## config.mk

```make
export PLATFORM = ihp-sg13g2
export DESIGN_NAME = wb_loader_flat
export DESIGN_NICKNAME = d
export VERILOG_FILES = /design/src/rtl/wb_loader_if.sv /design/src/rtl/wb_loader.sv /design/src/flat_wrapper.sv
export SDC_FILE = /design/constraint.sdc
export NUM_CORES = 1
export LEC_CHECK = 0
export ABC_CLOCK_PERIOD_IN_PS = 1300
export BUFFER_PORTS_ARGS = -buffer_cell sg13g2_buf_2
export CORE_MARGIN = 35
export CORE_UTILIZATION = 51
export CTS_BUF_LIST = sg13g2_buf_4 sg13g2_buf_8
export CTS_CLUSTER_DIAMETER = 200
export DETAILED_ROUTE_END_ITERATION = 10
export PLACE_DENSITY_LB_ADDON = 0.2
export SETUP_SLACK_MARGIN = 0.1
export SYNTH_ARGS = -nofsm -noshare
export SYNTH_HDL_FRONTEND = slang
export SYNTH_SLANG_ARGS = --single-unit
```

## constraint.sdc

```tcl
create_clock -name clock -period 1.3 [get_ports clock]
set_input_delay 0.13 -clock clock [delete_from_list [all_inputs] [get_ports clock]]
set_output_delay 0.13 -clock clock [all_outputs]
set_load 0.01 [all_outputs]
```

## src/rtl/wb_loader_if.sv

```systemverilog
// Host byte-stream link (rx/tx) and Wishbone master bus used by wb_loader.
// The loader takes the master modport; the host/bus side takes the slave modport.
interface wb_loader_if;
  logic [7:0]  rx_data;
  logic        rx_valid;
  logic        rx_ready;
  logic [7:0]  tx_data;
  logic        tx_valid;
  logic        tx_ready;
  logic [31:0] wb_addr_o;
  logic [31:0] wb_data_o;
  logic        wb_we_o;
  logic        wb_cyc_o;
  logic        wb_strobe_o;
  logic [31:0] wb_data_i;
  logic        wb_ack_i;

  modport master (
    input  rx_data, rx_valid, tx_ready, wb_data_i, wb_ack_i,
    output rx_ready, tx_data, tx_valid,
    output wb_addr_o, wb_data_o, wb_we_o, wb_cyc_o, wb_strobe_o
  );

  modport slave (
    output rx_data, rx_valid, tx_ready, wb_data_i, wb_ack_i,
    input  rx_ready, tx_data, tx_valid,
    input  wb_addr_o, wb_data_o, wb_we_o, wb_cyc_o, wb_strobe_o
  );
endinterface

```

## src/rtl/wb_loader.sv

```systemverilog
// Byte-command to Wishbone bridge: 'W'/'R' commands become single bus cycles with a byte response.
// Optional macro WB_LOADER_AUTOINC_EN adds the 'I' command (write to previous address + 4).
module wb_loader #(
  parameter int unsigned TIMEOUT = 255
) (
  input  logic        clock,
  input  logic        reset_n,
  wb_loader_if.master bus,
  output logic        busy,
  output logic        error
);
  typedef enum logic [2:0] {IDLE, ADDR, DATA, BUS, RESP} state_t;

  localparam logic [7:0]  CMD_W   = 8'h57;
  localparam logic [7:0]  CMD_R   = 8'h52;
  localparam logic [7:0]  RSP_K   = 8'h4B;
  localparam logic [7:0]  RSP_UNK = 8'h3F;
  localparam logic [7:0]  RSP_TO  = 8'hEE;
  localparam logic [15:0] TO_LAST = 16'(TIMEOUT - 1);
`ifdef WB_LOADER_AUTOINC_EN
  localparam logic [7:0]  CMD_I   = 8'h49;
`endif

  state_t      state_q, state_d;
  logic [1:0]  cnt_q, cnt_d;
  logic        we_q, we_d;
  logic [31:0] addr_q, addr_d;
  logic [31:0] wdata_q, wdata_d;
  logic [31:0] resp_q, resp_d;
  logic [2:0]  len_q, len_d;
  logic [15:0] tmo_q, tmo_d;
  logic        err_q, err_d;
  logic        rx_rdy, rx_fire, tx_fire;

  // rx_ready is gated by reset_n so the host sees "not ready" for the whole reset pulse.
  assign rx_rdy  = reset_n && ((state_q == IDLE) || (state_q == ADDR) || (state_q == DATA));
  assign rx_fire = bus.rx_valid && rx_rdy;
  assign tx_fire = (state_q == RESP) && bus.tx_ready;

  always_ff @(posedge clock or negedge reset_n) begin
    if (!reset_n) begin
      state_q <= IDLE;
      cnt_q   <= '0;
      we_q    <= 1'b0;
      addr_q  <= '0;
      wdata_q <= '0;
      resp_q  <= '0;
      len_q   <= '0;
      tmo_q   <= '0;
      err_q   <= 1'b0;
    end else begin
      state_q <= state_d;
      cnt_q   <= cnt_d;
      we_q    <= we_d;
      addr_q  <= addr_d;
      wdata_q <= wdata_d;
      resp_q  <= resp_d;
      len_q   <= len_d;
      tmo_q   <= tmo_d;
      err_q   <= err_d;
    end
  end

  always_comb begin
    state_d = state_q;
    cnt_d   = cnt_q;
    we_d    = we_q;
    addr_d  = addr_q;
    wdata_d = wdata_q;
    resp_d  = resp_q;
    len_d   = len_q;
    tmo_d   = tmo_q;
    err_d   = err_q;

    case (state_q)
      IDLE: begin
        if (rx_fire) begin
          case (bus.rx_data)
            CMD_W: begin
              we_d    = 1'b1;
              state_d = ADDR;
            end
            CMD_R: begin
              we_d    = 1'b0;
              state_d = ADDR;
            end
`ifdef WB_LOADER_AUTOINC_EN
            CMD_I: begin
              we_d    = 1'b1;
              addr_d  = addr_q + 32'd4;
              state_d = DATA;
            end
`endif
            default: begin
              resp_d  = {24'h0, RSP_UNK};
              len_d   = 3'd1;
              state_d = RESP;
            end
          endcase
        end
      end

      // Bytes arrive LSB first, so each one is shifted in from the top.
      ADDR: begin
        if (rx_fire) begin
          addr_d = {bus.rx_data, addr_q[31:8]};
          cnt_d  = cnt_q + 2'd1;
          if (cnt_q == 2'd3) state_d = we_q ? DATA : BUS;
        end
      end

      DATA: begin
        if (rx_fire) begin
          wdata_d = {bus.rx_data, wdata_q[31:8]};
          cnt_d   = cnt_q + 2'd1;
          if (cnt_q == 2'd3) state_d = BUS;
        end
      end

      // Ack wins over a timeout landing in the same cycle.
      BUS: begin
        if (bus.wb_ack_i) begin
          resp_d  = we_q ? {24'h0, RSP_K} : bus.wb_data_i;
          len_d   = we_q ? 3'd1 : 3'd4;
          state_d = RESP;
        end else if (tmo_q == TO_LAST) begin
          err_d   = 1'b1;
          resp_d  = {24'h0, RSP_TO};
          len_d   = 3'd1;
          state_d = RESP;
        end else begin
          tmo_d = tmo_q + 16'd1;
        end
      end

      RESP: begin
        if (tx_fire) begin
          resp_d = resp_q >> 8;
          len_d  = len_q - 3'd1;
          if (len_q == 3'd1) state_d = IDLE;
        end
      end

      default: state_d = IDLE;
    endcase

    if (state_d != state_q) cnt_d = '0;
    if ((state_d == BUS) && (state_q != BUS)) tmo_d = '0;
  end

  assign bus.rx_ready    = rx_rdy;
  assign bus.tx_valid    = (state_q == RESP);
  assign bus.tx_data     = resp_q[7:0];
  assign bus.wb_cyc_o    = (state_q == BUS);
  assign bus.wb_strobe_o = (state_q == BUS);
  assign bus.wb_we_o     = (state_q == BUS) && we_q;
  assign bus.wb_addr_o   = addr_q;
  assign bus.wb_data_o   = wdata_q;
  assign busy            = (state_q != IDLE);
  assign error           = err_q;
endmodule

```

## src/flat_wrapper.sv

```systemverilog
// flat-port wrapper written by rule: the top's interface ports become plain ports
module wb_loader_flat 
#(
  parameter int unsigned TIMEOUT = 255
)
  (clock, reset_n, busy, error, bus_rx_data, bus_rx_valid, bus_tx_ready, bus_wb_data_i, bus_wb_ack_i, bus_rx_ready, bus_tx_data, bus_tx_valid, bus_wb_addr_o, bus_wb_data_o, bus_wb_we_o, bus_wb_cyc_o, bus_wb_strobe_o);
  wb_loader_if bus_i ();
  input  logic clock;
  input  logic reset_n;
  output logic busy;
  output logic error;
  input wire logic [$bits(bus_i.rx_data)-1:0] bus_rx_data;
  input wire logic [$bits(bus_i.rx_valid)-1:0] bus_rx_valid;
  input wire logic [$bits(bus_i.tx_ready)-1:0] bus_tx_ready;
  input wire logic [$bits(bus_i.wb_data_i)-1:0] bus_wb_data_i;
  input wire logic [$bits(bus_i.wb_ack_i)-1:0] bus_wb_ack_i;
  output wire logic [$bits(bus_i.rx_ready)-1:0] bus_rx_ready;
  output wire logic [$bits(bus_i.tx_data)-1:0] bus_tx_data;
  output wire logic [$bits(bus_i.tx_valid)-1:0] bus_tx_valid;
  output wire logic [$bits(bus_i.wb_addr_o)-1:0] bus_wb_addr_o;
  output wire logic [$bits(bus_i.wb_data_o)-1:0] bus_wb_data_o;
  output wire logic [$bits(bus_i.wb_we_o)-1:0] bus_wb_we_o;
  output wire logic [$bits(bus_i.wb_cyc_o)-1:0] bus_wb_cyc_o;
  output wire logic [$bits(bus_i.wb_strobe_o)-1:0] bus_wb_strobe_o;
  assign bus_i.rx_data = bus_rx_data;
  assign bus_i.rx_valid = bus_rx_valid;
  assign bus_i.tx_ready = bus_tx_ready;
  assign bus_i.wb_data_i = bus_wb_data_i;
  assign bus_i.wb_ack_i = bus_wb_ack_i;
  assign bus_rx_ready = bus_i.rx_ready;
  assign bus_tx_data = bus_i.tx_data;
  assign bus_tx_valid = bus_i.tx_valid;
  assign bus_wb_addr_o = bus_i.wb_addr_o;
  assign bus_wb_data_o = bus_i.wb_data_o;
  assign bus_wb_we_o = bus_i.wb_we_o;
  assign bus_wb_cyc_o = bus_i.wb_cyc_o;
  assign bus_wb_strobe_o = bus_i.wb_strobe_o;
  wb_loader #(.TIMEOUT(TIMEOUT)) u_core (.clock(clock), .reset_n(reset_n), .bus(bus_i), .busy(busy), .error(error));
endmodule
```

* Yosys cells after proc, flatten, opt, wreduce, memory -nomap -nowiden
Index checks and enable logic that the tools add are counted.
Word-level totals: flip-flop bits (word level) 122, input bits 45, output and inout bits 79, logic and storage cells 88
Operators by class: $add $sub $neg 3, equal/unequal tests 18, multiplexer cells 34, bitwise logic cells 1, reduce and logical (&&, ||, !) cells 23
Operators by type and width (number):
- 32-bit 2-to-1 mux | 6
- 32-bit case mux with 3 select lines | 1
- 16-bit 2-to-1 mux | 4
- 3-bit 2-to-1 mux | 16
- 16-bit by 1-bit adder with 16-bit output (second input constant) | 1
- 16-bit by 8-bit == test with 1-bit output (second input constant) | 1
- 8-bit by 7-bit == test with 1-bit output (second input constant) | 2
- 3-bit case mux with 5 select lines | 1
- 3-bit by 2-bit == test with 1-bit output (second input constant) | 3
- 3-bit case mux with 3 select lines | 1
- 3-bit AND reduction | 3
- 2-bit nonzero test | 4
- 3-bit by 1-bit == test with 1-bit output (second input constant) | 2
- 2-bit 2-to-1 mux | 3
- 2-bit by 1-bit != test with 1-bit output (second input constant) | 3
- 3-bit by 2-bit != test with 1-bit output (second input constant) | 2
- 2-bit AND reduction | 3
- 3-bit nonzero test | 2
- 1-bit logical AND | 5
- 5-bit AND reduction | 1
- 2-bit != test (second input constant) | 2
- 2-bit OR reduction | 2
- 3-bit == test (second input constant) | 1
- 3-bit zero test | 1
- other kinds (8) | 9

* Depth between registers and ports, before layout
Gate-level depths: netlist of the first run.
word-level depth 11, mapped depth 11, mapped depth without buffers 6

* Least setup slack after synthesis of the first run
OpenSTA, ideal clock, no wires.
path type flip-flop to flip-flop, from register u_core.tmo_q[8], to register u_core.tmo_q[1], data arrival time 1.153 ns, required time 1.183 ns, setup slack 0.030 ns, stages on the path, launching flop included 11, clock period less this slack 1.270 ns, path through dfrbpq_1 buf_8 nor4_2 nand4_1 o21ai_1 buf_4 o21ai_1 buf_4 buf_16 o21ai_1 a21o_1
On the way: longest elaborated chain between the ends 8
RTL lines:
- start: declaration | line wb_loader.sv:31 | logic [15:0] tmo_q, tmo_d;
- start signal: assignment | line wb_loader.sv:59 | tmo_q <= tmo_d;
- 16-bit by 8-bit == test with 1-bit output (*) | line wb_loader.sv:126 | end else if (tmo_q == TO_LAST) begin
- 3-bit 2-to-1 mux | line wb_loader.sv:126
- 3-bit 2-to-1 mux | line wb_loader.sv:122 | if (bus.wb_ack_i) begin
- 3-bit case mux with 5 select lines | line wb_loader.sv:75 | case (state_q)
- 3-bit by 2-bit == test with 1-bit output | line wb_loader.sv:148 | if ((state_d == BUS) && (state_q != BUS)) tmo_d = '0;
- 1-bit logical AND | line wb_loader.sv:148
- 2-bit != test (no source line), or another cell as far along
- 3-bit AND reduction (no source line)
Every way passes the cells marked *; elsewhere a longest branch is shown, timed or not. A chain may end at the register's enable or synchronous reset.

* Worst setup path after layout of the first run
from register u_core.tmo_q[14], to register u_core.tmo_q[9]
Same word-level chain as after synthesis.

==> results of run 1 <==
-- synthesized netlist by cell type, drive strengths merged --
| cell | number |
|---|---|
| a21o | 16 |
| and2 | 9 |
| nor3 | 11 |
| nand2b | 11 |
| nand4 | 5 |
| nor2b | 5 |
| xor2 | 2 |
| xnor2 | 1 |
| nand2 | 38 |
| nand3 | 8 |
| mux2 | 71 |
| a22oi | 32 |
| inv | 25 |
| nor4 | 9 |
| dfrbpq | 122 |
| buf | 44 |
| a221oi | 6 |
| o21ai | 36 |
| or2 | 1 |
| and4 | 3 |
| a21oi | 15 |
| or4 | 1 |
| nor2 | 16 |
| nand3b | 2 |
| and3 | 1 |
-- worst min path at each step --
stage	from	end	cells past startpoint
detailed placement	u_core.error	u_core.error	1
floorplan	bus_rx_data[2]	u_core.we_q	2
CTS	bus_wb_data_i[28]	u_core.resp_q[28]	3
global route	bus_wb_data_i[28]	u_core.resp_q[28]	3
global placement	u_core.resp_q[21]	u_core.resp_q[21]	2
finish	bus_wb_data_i[28]	u_core.resp_q[28]	3
-- registers in the layout, indices dropped and copies added, names as in the netlist --
signal	flops
u_core.cnt_q	2
u_core.tmo_q	16
u_core.bus.wb_addr_o	32
u_core.len_q	3
u_core.bus.wb_data_o	32
u_core.we_q	1
u_core.resp_q	32
u_core.error	1
u_core.state_q	3
-- per-stage QoR --
step / std cells / setup slack (ns) / utilization, % / TNS [ns]
finish: 771 / -0.0512 / 72.3 / -0.584
global route: 771 / -0.149 / 72.3 / -3.51
CTS: 759 / -0.0243 / 70.7 / -0.112
detailed placement: 690 / -0.0976 / 61.4 / -3.85
global placement: 690 / -0.0880 / 61.4 / -2.57
floorplan: 490 / 0.0681 / - / 0
-- kinds of logic after synthesis --
kind of cell    count (synthesis)  share of synthesized area (%)
mux                            71                           12.6
buf+inv                        69                           6.59
compound gates                105                           10.9
xor+xnor                        3                          0.427
simple gates                  120                           10.8
flops                         122                           58.7
-- layer usage --
| metal | vias up | wire [µm] | global-route usage (%) |
|---|---|---|---|
| Metal1 | 2397 | - | - |
| Metal2 | 2097 | 12300 | 16.5 |
| Metal3 | 92 | 10300 | 11.0 |
| Metal4 | 0 | 714 | 0.404 |
| Metal5 | - | 0 | 0 |
-- final cells by class --
| class | count | area [µm²] | area share, % |
|---|---|---|---|
| clock inverters | 6 | 32.7 | 0.235 |
| inverters | 25 | 143 | 1.03 |
| multi-input cells | 299 | 3660 | 26.4 |
| flip-flops and latches | 122 | 5980 | 43.1 |
| repair buffers | 270 | 2910 | 21.0 |
| clock buffers | 49 | 1160 | 8.32 |
-- report_power, final --
part | switching, mW | total, mW | internal (mW)
Clock | 1.26 | 4.02 | 2.76
Sequential | 0.113 | 5.50 | 5.39
Combinational | 0.690 | 1.64 | 0.948
Total | 2.06 | 11.2 | 9.10
-- worst min-delay path: stages --
cell	delay (ns)
buf_2	0.06
a22oi_1	0.06
inv_1	0.04
-- timing repair --
action / CTS / global route
pin swaps: 43 / 16
resized for setup: 67 / 32
hold buffers: 3 / 0
endpoints found under the hold margin: 3 / 0
setup endpoints to repair: 80 / 89
setup buffers: 11 / 12
==> results.yml, run 1 <==
outcome:
  outcome: "finished, violations left"
  violations: "fanout limit, setup timing"
power_and_ir_drop:
  power_leakage_nw: 457
  p_per_area_mw_per_mm2: 803
  ir_drop_mv: 9.76
  p_total_mw: 11.2
drt:
  drtAntennaViolNets: 0
  drt_wl_total_um: 23400
  drt_pass1_iterations: 4
  vias_per_cell: 5.95
  drc: 0
  wl_per_cell_um: 30.3
  drt-initial-drc-count: 243
  dr_total_vias: 4586
sta:
  maxSlewViolCount: 0
  max-slew-margin-rel_pct: 90.7
  fmax_mhz: 740
  finClkSkew_ns: 0.00648
  hold_viol: 0
  finalCritPeriodShare_pct: 104
  rsz0062_at_grt: "true"
  tightest_slew_ns: 0.234
  drv_fanout: 1
  fin_crit_ns: 1.35
  whs_ns: 0.0262
  setup_violations: 22
  fin_ws_ns: -0.0512
clock_network:
  root_buffer: "buf_8"
  h-tree-depth: 5
  path_clk_slew_ns: 0.02
  cts.sinks: 122
  cts_tree: "done"
  cts.path.max_buffers: 3
  cts_buffers: 49
  clk_latency_ns: 0.30
final_layout:
  antennaDiodeCount: 0
  final_common_cell: "buf_2"
  fillCellCount: 809
  fin_nets: 812
  post-route-cell-area_mm2: 0.0139
  syn2layout_area_growth_pct: 36.4
  layout-drive-gt1-share_pct: 34.1
  final_cell_mix: "134 x buf_2, 118 x dfrbpq_1, 93 x buf_1"
job:
  cap_violations: 0
floorplan:
  nWellTaps: 0
  fp.coreArea_mm2: 0.0192
  die_area_mm2: 0.0447
  io_pins: 124
  die_w_um: 211
  die_h_um: 211
  fp-row-count: 36
  initial_core_util_pct: 53.1
setup_path:
  crit_path_start_kind: "register"
  critPathMaxFanout: 4
  r2r_cells: 8
  reg2reg_slack_ns: -0.05
  cp_num_buf_inv: 2
  cp-end-kind: "register"
  path_class: "reg2reg"
  startpoint: "u_core.tmo_q[14]"
  cpLargestDelayFamily: "simple AND/OR/NAND/NOR gates"
  path_depth: 8
  worstPathCellList: "nor4_2, nand4_1, o21ai_1, buf_2, buf_2, nor2b_1, a22oi_1, o21ai_1"
  cpMaxStageDelayCell: "nand4_1"
  required_ns: 1.47
  slowest_delay_ns: 0.21
  crit_end: "u_core.tmo_q[9]"
  crit_arrival_ns: 1.53
  reg2reg_to: "u_core.tmo_q[9]"
  r2r-start: "u_core.tmo_q[14]"
global_routing:
  grt_util_all_layers_pct: 6.81
  grt_max_degree: 17
  grt_pass1_wl_um: 34800
  antenna_found_initial: 0
  grt_overflow: 0
  grt_pass1_vias: 4825
synthesis:
  synth_warnings: 1
  synthTopCellsByArea: "dfrbpq_1 59%, mux2_1 13%, a22oi_1 3.4%"
  ys_ff_latch: 122
  synth.net_count: 535
  seq_area_frac_synth_pct: 58.7
  avgSynthCellArea_um2: 20.8
  yosysTopAreaCell: "dfrbpq_1"
  synthDistinctLibCells: 34
  synth_cells: 490
  yosysTopAreaCellShare_pct: 58.7
  synth_area_mm2: 0.0102
worst_hold_path:
  hold_path.class: "in2reg"
placement:
  io_buffers: 123
  gp_congestion: 0.559
  placed_cell_area_mm2: 0.0118
  hpwl_um: 17700
(Power assumes the default switching activity.)
==> inputs of run 2 (changes only) <==
- HOLD_SLACK_MARGIN: default -> 0.12
==> results.yml, run 2 (synthesis gave the netlist of run 1 again) <==
outcome:
  outcome: "finished, violations left"
  violations: "fanout limit, setup timing"
final_layout:
  final_cell_mix: "134 x buf_2, 118 x dfrbpq_1, 93 x buf_1"
  syn2layout_area_growth_pct: 41.8
  antennaDiodeCount: 0
  final_common_cell: "buf_2"
  layout-drive-gt1-share_pct: 33.1
  fin_nets: 841
floorplan:
  io_pins: 124
  fp-row-count: 36
  die_w_um: 211
  fp.coreArea_mm2: 0.0192
  die_h_um: 211
  nWellTaps: 0
  die_area_mm2: 0.0447
  initial_core_util_pct: 53.1
drt:
  drc: 0
  wl_per_cell_um: 31.1
  wl_metal3_um: 10600
  drtAntennaViolNets: 0
  dr_total_vias: 4866
  vias_per_cell: 6.08
  wl_metal2_um: 13100
  wl_metal4_um: 1200
  drt_wl_total_um: 24900
  drt_pass1_iterations: 4
  drt-initial-drc-count: 279
power_and_ir_drop:
  ir_drop_mv: 11.1
  p_total_mw: 11.4
  p_per_area_mw_per_mm2: 788
  power_leakage_nw: 444
setup_path:
  required_ns: 1.47
  crit_path_start_kind: "register"
  critPathMaxFanout: 8
  crit_arrival_ns: 1.55
  cp-end-kind: "register"
  path_class: "reg2reg"
sta:
  finalCritPeriodShare_pct: 107
  rsz0062_at_grt: "true"
  fin_crit_ns: 1.39
  max-slew-margin-rel_pct: 90.7
  setup_violations: 35
  finClkSkew_ns: 0.00651
  maxSlewViolCount: 0
  hold_viol: 0
  fin_setup_tns_ns: -1.03
  fin_ws_ns: -0.0859
  drv_fanout: 1
  tightest_slew_ns: 0.234
  fmax_mhz: 722
global_routing:
  grt_max_degree: 17
  grt_pass1_vias: 4938
  antenna_found_initial: 0
  grt_util_all_layers_pct: 6.99
  grt_pass1_wl_um: 35900
  grt_overflow: 0
clock_network:
  path_clk_slew_ns: 0.02
  cts_buffers: 49
  h-tree-depth: 5
  cts.path.max_buffers: 3
  cts.sinks: 122
  root_buffer: "buf_8"
  clk_latency_ns: 0.30
  cts_tree: "done"
worst_hold_path:
  hold_path.class: "in2reg"
placement:
  gp_congestion: 0.559
  hpwl_um: 17700
  io_buffers: 123
job:
  cap_violations: 0
==> run 2: layout make-up <==
class	count	area (µm²)
flip-flops and latches	122	5980
fillers	732	4760
multi-input cells	299	3660
repair buffers	299	3470
clock buffers	49	1160
inverters	25	143
clock inverters	6	32.7
==> run 2: stage by stage <==
step	hold slack (ns)	std cells	area [µm²]	util [%]	worst slack (ns)
floorplan	0.224	490	10200	-	0.0681
global placement	0.273	690	11800	61.4	-0.0880
detailed placement	0.275	690	11800	61.4	-0.0976
CTS	0.123	786	14000	73.0	-0.0243
global route	0.121	800	14400	75.2	-0.149
finish	0.130	800	14400	75.2	-0.0859
==> run 2: worst paths after layout <==
| path | to | cells after the start | startpoint | slack [ns] |
|---|---|---|---|---|
| max | u_core.resp_q[11] | 8 | u_core.tmo_q[14] | -0.09 |
| min | u_core.bus.wb_addr_o[25] | 3 | bus_rx_data[1] | 0.13 |
| max reg2reg | u_core.resp_q[11] | 8 | u_core.tmo_q[14] | -0.09 |
| min reg2reg | u_core.resp_q[13] | 2 | u_core.resp_q[13] | 0.29 |
| max in group asynchronous | u_core.bus.wb_addr_o[17] | 5 | reset_n | 0.30 |
| min in group asynchronous | u_core.tmo_q[11] | 2 | reset_n | 0.26 |
==> run 2: worst max-delay path, cell delays in order, from the launching register on <==
cell,delay (ns)
dfrbpq_2,0.18
nor4_2,0.18
and4_1,0.23
nand2_2,0.08
a21o_2,0.20
buf_8,0.11
buf_8,0.08
a221oi_1,0.13
a21oi_1,0.07
==> run 2: power breakdown <==
part	internal, mW	switching (mW)	total, mW
Combinational	1.09	0.760	1.85
Sequential	5.39	0.117	5.50
Clock	2.76	1.27	4.04
Total	9.24	2.15	11.4
==> run 2: what timing repair did <==
item                       CTS  global route
setup endpoints to repair   80            89
setup buffers               11            14
hold endpoints to repair    33             0
hold buffers                30             0
gates resized for setup     67            38
pin swaps                   43            20
gates cloned                 0             0
==> run 2: metal layers <==
metal | part of all wire (%) | up-vias | global-route usage [%]
Metal2 | 53 | 2245 | 17.2
Metal4 | 4.8 | 0 | 0.346
Metal1 | - | 2456 | -
Metal3 | 43 | 165 | 11.0
Metal5 | 0 | - | 0
==> inputs of run 3 (changes only) <==
- CORE_UTILIZATION: 51 -> 49
==> results.yml, run 3 (synthesis gave the netlist of run 1 again) <==
outcome:
  outcome: "finished, violations left"
  violations: "fanout limit, setup timing"
placement:
  hpwl_um: 17400
  io_buffers: 123
  placed_cell_area_mm2: 0.0117
  gp_congestion: 0.572
  dpl_worst_slack_ns: -0.147
sta:
  rsz0062_at_grt: "true"
  fmax_mhz: 768
  fin_setup_tns_ns: -0.00247
  tightest_slew_ns: 0.239
  hold_viol: 0
  setup_violations: 1
  fin_crit_ns: 1.30
  finalCritPeriodShare_pct: 100
  finClkSkew_ns: 0.00628
  maxSlewViolCount: 0
  fin_ws_ns: -0.00247
  max-slew-margin-rel_pct: 90.5
  drv_fanout: 1
floorplan:
  die_area_mm2: 0.0459
  die_h_um: 214
  io_pins: 124
  fp-row-count: 37
  nWellTaps: 0
  fp.coreArea_mm2: 0.0201
  die_w_um: 214
  initial_core_util_pct: 50.6
drt:
  wl_metal2_um: 12900
  vias_per_cell: 5.93
  wl_metal4_um: 583
  drt_wl_total_um: 24200
  wl_per_cell_um: 30.3
  drt_pass1_iterations: 4
  drc: 0
  drtAntennaViolNets: 0
  dr_total_vias: 4740
  drt-initial-drc-count: 302
  wl_metal3_um: 10800
final_layout:
  final_cell_mix: "140 x buf_2, 119 x dfrbpq_1, 88 x buf_1"
  post-route-cell-area_mm2: 0.0146
  layout-drive-gt1-share_pct: 33.3
  antennaDiodeCount: 0
  fin_nets: 841
  final_common_cell: "buf_2"
  syn2layout_area_growth_pct: 43.3
global_routing:
  grt_pass1_wl_um: 33800
  grt_util_all_layers_pct: 6.53
  antenna_found_initial: 0
  grt_pass1_vias: 4754
  grt_overflow: 0
  grt_max_degree: 17
power_and_ir_drop:
  p_total_mw: 11.2
  ir_drop_mv: 8.08
  power_leakage_nw: 486
  p_per_area_mw_per_mm2: 770
setup_path:
  cp-end-kind: "register"
  required_ns: 1.48
  path_common_cell: "o21ai_1"
  crit_arrival_ns: 1.48
  critPathMaxFanout: 8
  slowest_delay_ns: 0.18
  crit_path_start_kind: "register"
  path_class: "reg2reg"
  cpMaxStageDelayCell: "dfrbpq_2"
  worstPathCellList: "nor4_2, nand4_1, o21ai_1, buf_1, o21ai_1, buf_4, o21ai_1, a21o_1"
clock_network:
  cts.path.max_buffers: 3
  path_clk_slew_ns: 0.03
  clk_latency_ns: 0.30
  h-tree-depth: 5
  cts_tree: "done"
  cts.sinks: 122
  cts_buffers: 49
  root_buffer: "buf_8"
job:
  cap_violations: 0
worst_hold_path:
  hold_path.class: "in2reg"
-- run 3: changes by cell type in the layout (fill, tap and decap cells not counted), moves of 2 or more --
cell	delta
buf_16	+6
dlygate4sd3_1	+2
buf_8	-5
buf_1	-5
buf_4	-4
buf_2	+6
-- run 3: final cells by class --
| type | count | area [µm²] |
|---|---|---|
| Clock buffer | 49 | 1160 |
| Clock inverter | 6 | 32.7 |
| Fill cell | 853 | 5540 |
| Inverter | 25 | 138 |
| Multi-Input combinational cell | 299 | 3670 |
| Sequential cell | 122 | 5980 |
| Timing Repair Buffer | 299 | 3610 |
-- run 3: routing by layer --
layer   part of all wire [%]  vias up  global-route usage (%)
Metal5                     0        -                       0
Metal1                     -     2457                       -
Metal3                    44       97                    10.6
Metal2                    53     2186                    16.1
Metal4                   2.4        0                       0
-- run 3: power by group --
| part | internal, mW | switching, mW |
|---|---|---|
| clock network | 2.76 | 1.29 |
| logic | 0.986 | 0.721 |
| registers | 5.38 | 0.0923 |
-- run 3: worst max-delay path: cells and delay by family (launching register included) --
kind	cells	cell delay [ns]
AND/OR/NAND/NOR	2	0.33
flip-flops	1	0.18
AO/OA/AOI/OAI	4	0.42
buffers and inverters	2	0.25
-- run 3: what timing repair did --
item / in CTS / in global routing
pin swaps: 18 / 46
hold buffers: 32 / 0
gates cloned: 0 / 0
setup endpoints to repair: 101 / 119
setup buffers: 8 / 27
hold endpoints to repair: 34 / 0
gates resized for setup: 32 / 79
-- run 3: path summary, 6_finish.rpt --
kind / end / slack, ns / cells past startpoint / start
worst max register to register: u_core.tmo_q[1] / -0.002 / 8 / u_core.tmo_q[9]
worst min register to register: u_core.resp_q[21] / 0.28 / 2 / u_core.resp_q[21]
max in group asynchronous: u_core.resp_q[5] / 0.31 / 5 / reset_n
worst max-delay path: u_core.tmo_q[1] / -0.002 / 8 / u_core.tmo_q[9]
worst min-delay path: u_core.bus.wb_addr_o[25] / 0.15 / 3 / bus_rx_data[1]
min in group asynchronous: u_core.bus.wb_data_o[28] / 0.24 / 2 / reset_n
-- run 3: through the flow --
stage	std cells	util [%]	hold WS, ns
2_1_floorplan	490	-	0.224
3_3_place_gp	678	58.2	0.272
3_5_place_dp	678	58.2	0.275
4_1_cts	773	67.7	0.129
5_1_grt	800	72.5	0.132
6_report	800	72.5	0.145
